==> config.mk <==
export PLATFORM = ihp-sg13g2
export DESIGN_NAME = display_frame_arbiter
export DESIGN_NICKNAME = d
export VERILOG_FILES = /design/src/rtl/display_pkg.sv /design/src/rtl/display_frame_arbiter_rr_arbiter2.sv /design/src/rtl/display_frame_arbiter.sv
export SDC_FILE = /design/constraint.sdc
export NUM_CORES = 1
export LEC_CHECK = 0
export BUFFER_PORTS_ARGS = -buffer_cell sg13g2_buf_4
export CORE_MARGIN = 20
export CORE_UTILIZATION = 40
export DETAILED_ROUTE_END_ITERATION = 12
export PLACE_DENSITY = 0.65
export SLEW_MARGIN = 20
export SYNTH_ARGS = -nofsm -noshare
export SYNTH_HDL_FRONTEND = slang
export SYNTH_SLANG_ARGS = --single-unit
==> constraint.sdc <==
create_clock -name sys_clk -period 1.3 [get_ports sys_clk]
set_clock_uncertainty 0.05 [all_clocks]
set_input_delay 0 -clock sys_clk [delete_from_list [all_inputs] [get_ports sys_clk]]
set_output_delay 0 -clock sys_clk [all_outputs]
set_load 0.03 [all_outputs]
==> src/rtl/display_pkg.sv <==
// Shared definitions for the display frame arbiter slice.
//   FRAME_W   : frame width in bits (ROWS x COLS, row r in bits [8r+7:8r])
//   SRC_*     : source codes reported on src_active / held with the back buffer
//   arb_state_t : back-buffer occupancy state of the arbiter
package display_pkg;

  localparam int FRAME_W = 64;
  localparam int ROWS    = 8;
  localparam int COLS    = 8;

  localparam logic [1:0] SRC_NONE = 2'b00;
  localparam logic [1:0] SRC_A    = 2'b01;
  localparam logic [1:0] SRC_B    = 2'b10;

  // IDLE: back buffer free; PENDING: back buffer holds a frame awaiting swap.
  typedef enum logic {
    IDLE    = 1'b0,
    PENDING = 1'b1
  } arb_state_t;

endpackage

==> src/rtl/display_frame_arbiter_rr_arbiter2.sv <==
// Two-input round-robin grant.
//   sys_clk, sys_rst_n : clock, asynchronous active-low reset
//   enable             : grants are only issued while high
//   req_a, req_b       : requests
//   update             : a grant was taken this cycle; remember the winner
//   gnt_a, gnt_b       : one-hot (or zero) combinational grants
// On contention the requester that did not win last time is granted.
// After reset B counts as the last winner, so A wins the first contention.
module rr_arbiter2
  import display_pkg::*;
(
  input  logic sys_clk,
  input  logic sys_rst_n,
  input  logic enable,
  input  logic req_a,
  input  logic req_b,
  input  logic update,
  output logic gnt_a,
  output logic gnt_b
);

  logic [1:0] last_src_reg;

  always_ff @(posedge sys_clk or negedge sys_rst_n) begin
    if (!sys_rst_n) begin
      last_src_reg <= SRC_B;
    end else if (update) begin
      last_src_reg <= gnt_a ? SRC_A : SRC_B;
    end
  end

  // Grants look only at requests and history, never at request payloads.
  assign gnt_a = enable & req_a & (~req_b | (last_src_reg != SRC_A));
  assign gnt_b = enable & req_b & (~req_a | (last_src_reg == SRC_A));

endmodule

==> src/rtl/display_frame_arbiter.sv <==
// Double-buffered frame arbiter in front of the 8x8 74HC595 scan driver.
//   sys_clk, sys_rst_n     : clock, asynchronous active-low reset
//   a_valid/a_data/a_ready : producer A frame handshake
//   b_valid/b_data/b_ready : producer B frame handshake
//   frame_done             : one-cycle pulse from the scan driver after row 7
//   frame_out              : front buffer, drives the scan driver frame input
//   src_active             : source of the front buffer (none / A / B)
//   swap_pulse             : high for one cycle after each front/back swap
// A frame is accepted into the back buffer only while it is free. It moves to
// the front only on a frame_done edge and only once the current front frame
// has been shown for HOLD_FRAMES complete scans, so no torn frame is shown.
module display_frame_arbiter #(
  parameter int HOLD_FRAMES = 8,
  parameter int FRAME_W     = 64
) (
  input  logic               sys_clk,
  input  logic               sys_rst_n,
  input  logic               a_valid,
  input  logic [FRAME_W-1:0] a_data,
  output logic               a_ready,
  input  logic               b_valid,
  input  logic [FRAME_W-1:0] b_data,
  output logic               b_ready,
  input  logic               frame_done,
  output logic [FRAME_W-1:0] frame_out,
  output logic [1:0]         src_active,
  output logic               swap_pulse
);
  import display_pkg::*;

  localparam int             HC_W     = $clog2(HOLD_FRAMES + 1);
  // One extra bit so hold_cnt + 1 never wraps before the comparison.
  localparam logic [HC_W:0]  HOLD_EXT = (HC_W + 1)'(HOLD_FRAMES);
  localparam logic [HC_W:0]  ONE_EXT  = (HC_W + 1)'(1);

  arb_state_t          state_reg;
  arb_state_t          state_next;

  logic [FRAME_W-1:0]  back_reg;
  logic [1:0]          back_src_reg;
  logic [FRAME_W-1:0]  frame_out_reg;
  logic [1:0]          src_active_reg;
  logic                swap_pulse_reg;
  logic [HC_W-1:0]     hold_cnt_reg;

  logic [HC_W:0]       hold_inc;
  logic                hold_met;
  logic [HC_W-1:0]     hold_sat;
  logic                a_accept;
  logic                b_accept;
  logic                accept;
  logic                swap;

  // ---------------------------------------------------------------------------
  // Grant: only while the back buffer is free.
  // ---------------------------------------------------------------------------
  rr_arbiter2 u_rr_arbiter2 (
    .sys_clk   (sys_clk),
    .sys_rst_n (sys_rst_n),
    .enable    (state_reg == IDLE),
    .req_a     (a_valid),
    .req_b     (b_valid),
    .update    (accept),
    .gnt_a     (a_ready),
    .gnt_b     (b_ready)
  );

  assign a_accept = a_valid & a_ready;
  assign b_accept = b_valid & b_ready;
  assign accept   = a_accept | b_accept;

  // ---------------------------------------------------------------------------
  // Hold counter arithmetic. hold_cnt counts completed scans of the current
  // front frame, saturating at HOLD_FRAMES; the frame_done that completes the
  // HOLD_FRAMES-th scan is the earliest one allowed to swap.
  // ---------------------------------------------------------------------------
  assign hold_inc = {1'b0, hold_cnt_reg} + ONE_EXT;
  assign hold_met = (hold_inc >= HOLD_EXT);
  assign hold_sat = hold_met ? HOLD_EXT[HC_W-1:0] : hold_inc[HC_W-1:0];
  assign swap     = frame_done & (state_reg == PENDING) & hold_met;

  // ---------------------------------------------------------------------------
  // Back-buffer occupancy FSM. Accept only happens in IDLE and swap only in
  // PENDING, so the two can never collide.
  // ---------------------------------------------------------------------------
  always_ff @(posedge sys_clk or negedge sys_rst_n) begin
    if (!sys_rst_n) begin
      state_reg <= IDLE;
    end else begin
      state_reg <= state_next;
    end
  end

  always_comb begin
    state_next = state_reg;
    case (state_reg)
      IDLE:    if (accept) state_next = PENDING;
      PENDING: if (swap)   state_next = IDLE;
    endcase
  end

  // ---------------------------------------------------------------------------
  // Buffers, front-buffer outputs and hold counter.
  // ---------------------------------------------------------------------------
  always_ff @(posedge sys_clk or negedge sys_rst_n) begin
    if (!sys_rst_n) begin
      back_reg       <= '0;
      back_src_reg   <= SRC_NONE;
      frame_out_reg  <= '0;
      src_active_reg <= SRC_NONE;
      swap_pulse_reg <= 1'b0;
      // Start saturated so the first frame after reset shows at once.
      hold_cnt_reg   <= HOLD_EXT[HC_W-1:0];
    end else begin
      swap_pulse_reg <= swap;

      if (a_accept) begin
        back_reg     <= a_data;
        back_src_reg <= SRC_A;
      end else if (b_accept) begin
        back_reg     <= b_data;
        back_src_reg <= SRC_B;
      end

      if (swap) begin
        frame_out_reg  <= back_reg;
        src_active_reg <= back_src_reg;
      end

      if (frame_done) begin
        hold_cnt_reg <= swap ? '0 : hold_sat;
      end
    end
  end

  assign frame_out  = frame_out_reg;
  assign src_active = src_active_reg;
  assign swap_pulse = swap_pulse_reg;

endmodule

==> qor.yml, run 1 <==
yosys:
  synth_top_cell_by_area: "dfrbpq_1"
  ys_top_cells_by_area: "dfrbpq_1 (62%), mux2_1 (9.9%), a22oi_1 (6.6%), a21oi_1 (5.3%), nand2_1 (4.5%)"
  yosysSeqAreaShare: 0.619
  syn-cell-area_sq_mm: 0.0110
  synth-xor-area-share: 0
  synth-simple-area-share: 0.0524
  synth_fp_nets: 665
  synthMuxAreaShare: 0.112
  synth_cell_type_count: 21
  synth_top_area_frac: 0.619
  avgSynthCellArea_sq_um: 20.7
  synth_warnings: 1
  synth_seq_cells: 139
  synth_compound_area_frac: 0.128
  syn_inst: 532
  synth_comb_area_leader: "compound AO/OA/AOI/OAI gates"
worst_setup_path:
  reg2reg_to: "back_reg[55]"
  worstPathMaxFanout: 8
  critPathKind: "flip-flop to flip-flop"
  worstSetupStartpoint: "back_src_reg[0]"
  crit_chain: "nand3_1 -> nand3_1 -> buf_2 -> buf_8 -> buf_2 -> buf_4 -> nand2_1 -> a22oi_1"
  cp-end-kind: "flip-flop"
  slowest_stage: "dfrbpq_1"
  cp-start-kind: "flip-flop"
  cp_slowest_stage_delay_ns: 0.21
  critPathRequiredTime_ns: 1.48
  cp.arrival_ns: 1.44
  reg2reg_from: "back_src_reg[0]"
  r2r_cells: 8
  rrSetupSlack_ns: 0.04
cts:
  cts_buffer_depth: 3
  cts_root_buf: "buf_8"
  tritoncts: "done"
  htreeDepth: 5
  clock_latency_ns: 0.36
  clock_sinks: 139
  clk_pin_slew_ns: 0.03
  numCtsBuffers: 49
finish:
  post-route-util: 0.669
  fin_nets: 1107
  diodes: 0
  drive_above_1_share: 0.304
  final_area_sq_mm: 0.0180
  area_growth_pct: 63.7
  n_fill_cell: 1154
sta:
  worst-slew-pin-transition_ns: 0.232
  fin_crit_ns: 1.26
  drv_fanout: 1
  rsz0062_at_grt: "yes"
  worst_slew_margin_rel: 0.907
  slew_violations: 0
  fin_ws_ns: 0.0399
  tns_ns: 0
  fmax_ghz: 0.794
  period_share: 0.969
  setup-violations-final: 0
  hold_viol: 0
global_route:
  antenna_found_initial: 0
  grt_use_total: 0.0877
  grt_first_pass_wirelength_um: 41900
  gr-total-overflow: 0
  first_global_vias: 5785
  grt_max_degree: 17
placement:
  gp_congestion: 0.567
  dp_slack_ns: 0.0740
  postPlaceCellArea_sq_mm: 0.0142
  hpwlAfterDp_um: 19900
  port_buffers: 201
worst_hold_path:
  hold_end: "back_reg[24]"
  min_path_cells: 4
  hold_path_class: "input port to flip-flop"
  hold_start: "b_data[24]"
drt:
  wl_metal2_um: 16000
  post-route-drc-count: 0
  viasPerCell: 5.54
  wl_metal3_um: 11400
  drt_wl_total_um: 28000
  route.detailed.wl_per_inst_um: 28.5
  dr.pass1.iters: 4
  ant_nets: 0
  vias: 5447
  drtIter0Drc: 256
  wl_metal4_um: 664
floorplan:
  die_w_um: 206
  die-area_sq_mm: 0.0424
  start_util: 0.409
  die_y_um: 206
  fp-row-count: 43
  io_pins: 202
  core_region_area_sq_mm: 0.0269
  tap_cells: 0
status:
  status: "finished with violations"
  failed_checks: "max-fanout violations"
flow_run:
  drv_cap: 0
power:
  p_total_mw: 20.0
  powerDensity_mw_per_mm2: 1110
  max-vdd-ir-drop_mv: 11.4
  p_leak_nw: 771
final cells by class:
class / instances / area (sq um) / share of cell area
Timing Repair Buffer: 429 / 6030 / 0.335
Sequential cell: 139 / 6810 / 0.378
Clock buffer: 49 / 1500 / 0.0835
Clock inverter: 11 / 59.9 / 0.00332
Inverter: 71 / 396 / 0.0220
Multi-Input combinational cell: 284 / 3220 / 0.179
synthesized netlist by cell type:
master and instances:
a21o_1 5, a21oi_1 64, a21oi_2 1, a22oi_1 67
and2_2 1, buf_1 11, buf_16 4, buf_2 12
buf_4 5, buf_8 6, dfrbpq_1 139, inv_1 68
inv_2 3, mux2_1 60, mux2_2 7, nand2_1 68
nand2b_1 1, nand3_1 4, nor2b_1 2, nor3_1 1
o21ai_1 3
routing by layer:
| layer | global-route usage | part of all wire |
|---|---|---|
| Metal5 | 0 | 0 |
| Metal4 | 0.00254 | 0.024 |
| Metal3 | 0.125 | 0.41 |
| Metal2 | 0.236 | 0.57 |
metrics by stage:
stage                     hold WS (ns)  std cells
after floorplan                 0.0470        532
after global placement           0.121        787
after detailed placement         0.123        787
after CTS                        0.115        980
after global routing             0.121        983
final                            0.139        983
kinds of logic after synthesis:
kind of cell | Yosys count
mux | 67
buf+inv | 109
simple gates | 77
flops | 139
compound gates | 140
timing repair:
action | in CTS | in global routing
setup buffers | 0 | 3
hold buffers | 133 | 0
endpoints found under the hold margin | 87 | 0
resized for setup | 0 | 11
endpoints found under the setup margin | 0 | 51
worst max-delay path, delay by kind of cell, from the launching register on:
| family | cells | cell delay (ns) |
|---|---|---|
| buffers and inverters | 4 | 0.46 |
| and+or+nand+nor | 3 | 0.31 |
| DFF | 1 | 0.21 |
| AOI/OAI and AO/OA | 1 | 0.10 |
how the worst max path moves through the flow:
stage | depth (start not counted) | end | slack [ns]
floorplan | 7 | frame_out[24] | 0.23
global placement | 7 | back_reg[7] | 0.11
detailed placement | 7 | back_reg[7] | 0.07
CTS | 5 | a_ready | 0.03
global route | 8 | back_reg[43] | -0.06
finish | 8 | back_reg[55] | 0.04
where the power goes:
| group | internal (mW) | switching [mW] |
|---|---|---|
| sequential | 8.51 | 0.756 |
| combinational | 2.88 | 2.69 |
| clock | 3.67 | 1.52 |
| total | 15.1 | 4.96 |
cells in the final DEF, fill, tap and decap left out:
cell type        n
buf_1           58
dfrbpq_1       139
a21o_1           5
nor3_1           1
a21oi_2          1
nand2b_1         1
inv_2            2
mux2_2           7
a21oi_1         64
buf_16          16
mux2_1          60
o21ai_1          3
dlygate4sd3_1  133
and2_2           1
nor2b_1          2
inv_4            1
buf_4          208
nand2_1         68
buf_2           20
inv_1           79
nand3_1          4
buf_8           43
a22oi_1         67
Power figures use the tool's default switching activity.
==> run 2, diff against run 1 <==
- CORE_UTILIZATION: 40 -> 52
- PLACE_DENSITY: 0.65 -> 0.82
- RECOVER_POWER: unset -> 100
- SLEW_MARGIN: 20 -> unset
==> run 2 against run 1 <==
Count of clock-buffer cells in the layout unchanged. Register-to-register slack worse by 0.04 ns. Combinational power down 5.7%. Sequential power up 1%. Global-route usage up 4.6 points. Clock power up 3%. Hold slack better by 0.0013 ns. Cell count down 0.20%. Setup slack worse by 0.042 ns. Maximum frequency down 3.2%. The run ends with max-fanout violations, negative setup slack unresolved. Die area down 19%.
==> qor.yml, run 2 (synthesis results as in run 1) <==
finish:
  fin_nets: 1105  # -0.18%
  multiInputGateArea_sq_mm: 0.00322  # unchanged
  n_fill_cell: 530  # -54%
  drive_above_1_share: 0.236  # -0.0677
  post-route-util: 0.862  # +0.193
  mostFrequentLayoutCells: "buf_4 (143), dfrbpq_1 (135), dlygate4sd3_1 (133)"
  final_common_cell: "buf_4"
  diodes: 0  # unchanged
  area_growth_pct: 58.8
  seq_area_sq_mm: 0.00682  # +0.11%
drt:
  dr.pass1.iters: 5  # +1
  viasPerCell: 6.24  # +13%
  drtIter0Drc: 525  # +110%
  route.detailed.wl_per_inst_um: 35.4  # +24%
  vias: 6123  # +12%
  drt_wl_total_um: 34800  # +24%
  post-route-drc-count: 0  # unchanged
  ant_nets: 0  # unchanged
sta:
  fmax_ghz: 0.768  # -3.2%
  worst_slew_margin_rel: 0.897  # -0.0104
  period_share: 1.00  # +0.0322
  worst-slew-pin-transition_ns: 0.258  # +0.0262 ns
  drv_fanout: 1  # unchanged
  slew_violations: 0  # unchanged
  tns_ns: -0.00201  # -0.00201 ns
  hold_viol: 0  # unchanged
  setup-violations-final: 1  # +1
  fin_ws_ns: -0.00201  # -0.0419 ns
  fin_crit_ns: 1.30  # +0.0419 ns
global_route:
  gr-total-overflow: 0  # unchanged
  antenna_found_initial: 0  # unchanged
  grt_max_degree: 17  # unchanged
  grt_use_total: 0.134  # +0.0458
  first_global_vias: 6067  # +4.9%
  grt_first_pass_wirelength_um: 49900  # +19%
floorplan:
  die_y_um: 185  # -9.9%
  start_util: 0.543  # +0.134
  fp-row-count: 37  # -14%
  core_region_area_sq_mm: 0.0203  # -25%
  die_w_um: 185  # -9.9%
  tap_cells: 0  # unchanged
  die-area_sq_mm: 0.0344  # -19%
  io_pins: 202  # unchanged
worst_setup_path:
  worstPathMaxFanout: 8  # unchanged
  cp-start-kind: "flip-flop"
  critPathKind: "flip-flop to flip-flop"
  cp.arrival_ns: 1.47  # +0.03 ns
  cp-end-kind: "flip-flop"
  critPathRequiredTime_ns: 1.47  # about the same
power:
  p_leak_nw: 403  # -48%
  powerDensity_mw_per_mm2: 1140  # +2.9%
  max-vdd-ir-drop_mv: 28.9  # +150%
status:
  failed_checks: "max-fanout violations, negative setup slack"
  status: "finished with violations"
worst_hold_path:
  hold_path_class: "input port to flip-flop"
cts:
  tritoncts: "done"
  numCtsBuffers: 49  # unchanged
  htreeDepth: 5  # unchanged
  clk_pin_slew_ns: 0.03  # about the same
  clock_sinks: 139  # unchanged
  cts_root_buf: "buf_8"
  cts_buffer_depth: 3  # unchanged
  clock_latency_ns: 0.37  # about the same
placement:
  port_buffers: 201  # unchanged
  gp_congestion: 0.573  # +0.90%
  hpwlAfterDp_um: 20100  # +1.2%
  dp_slack_ns: 0.0404  # -0.0336 ns
flow_run:
  drv_cap: 0  # unchanged
run 2: cell types whose count changed in the layout (fill, tap and decap cells not counted):
cell / previous run / this run
dfrbpq_2: 0 / 4
dfrbpq_1: 139 / 135
buf_8: 43 / 40
inv_2: 2 / 3
inv_4: 1 / 0
buf_4: 208 / 143
buf_1: 58 / 127
buf_2: 20 / 17
run 2: critical path, cell delays in order (launching register included):
cell and delay (ns):
dfrbpq_2 0.20, nand3_1 0.16, nand3_1 0.13, buf_1 0.11, buf_4 0.13, buf_2 0.13
nand2_1 0.09, a22oi_1 0.14
run 2: repair_timing:
item | 4_1_cts | 5_1_grt
hold buffers | 133 | 0
pin swaps | 1 | 6
setup endpoints to repair | 4 | 115
gates resized for setup | 5 | 21
endpoints found under the hold margin | 85 | 0
setup buffers | 1 | 4
run 2: worst paths after layout:
path | slack (ns) | depth (start not counted) | endpoint | start
max | -0.002 | 7 | back_reg[57] | back_src_reg[0]
min | 0.14 | 4 | back_reg[16] | b_data[16]
min reg2reg | 0.25 | 2 | back_reg[32] | back_reg[32]
max in group asynchronous | 0.35 | 4 | frame_out[46] | sys_rst_n
max reg2reg | -0.002 | 7 | back_reg[57] | back_src_reg[0]
min in group asynchronous | 0.40 | 3 | frame_out[12] | sys_rst_n
run 2: report_power, final:
part / total, mW / internal, mW / switching (mW)
clock: 5.34 / 3.67 / 1.67
sequential: 9.40 / 8.52 / 0.877
combinational: 5.25 / 2.25 / 2.99
total: 20.0 / 14.4 / 5.54
run 2: stage by stage:
step / std cells / power [mW] / hold slack (ns) / area [sq um]
floorplan: 532 / 12.2 / 0.0470 / 11000
global route: 981 / 20.7 / 0.118 / 17500
finish: 981 / 20.0 / 0.140 / 17500
global placement: 783 / 14.3 / 0.118 / 14100
CTS: 977 / 20.1 / 0.115 / 17900
detailed placement: 783 / 14.6 / 0.123 / 14100
run 2: cell type report:
cell class / count / share of cell area
Inverter: 71 / 0.0224
Clock buffer: 49 / 0.0860
Sequential cell: 139 / 0.390
Multi-Input combinational cell: 284 / 0.184
Timing Repair Buffer: 427 / 0.314
Clock inverter: 11 / 0.00343
run 2: layer usage:
layer / part of all wire / up-vias / global-route usage / wire (um)
Metal4: 0.071 / 0 / 0.0154 / 2460
Metal1: - / 2826 / - / -
Metal5: 0 / - / 0 / 0
Metal2: 0.56 / 2974 / 0.377 / 19300
Metal3: 0.37 / 323 / 0.168 / 13000
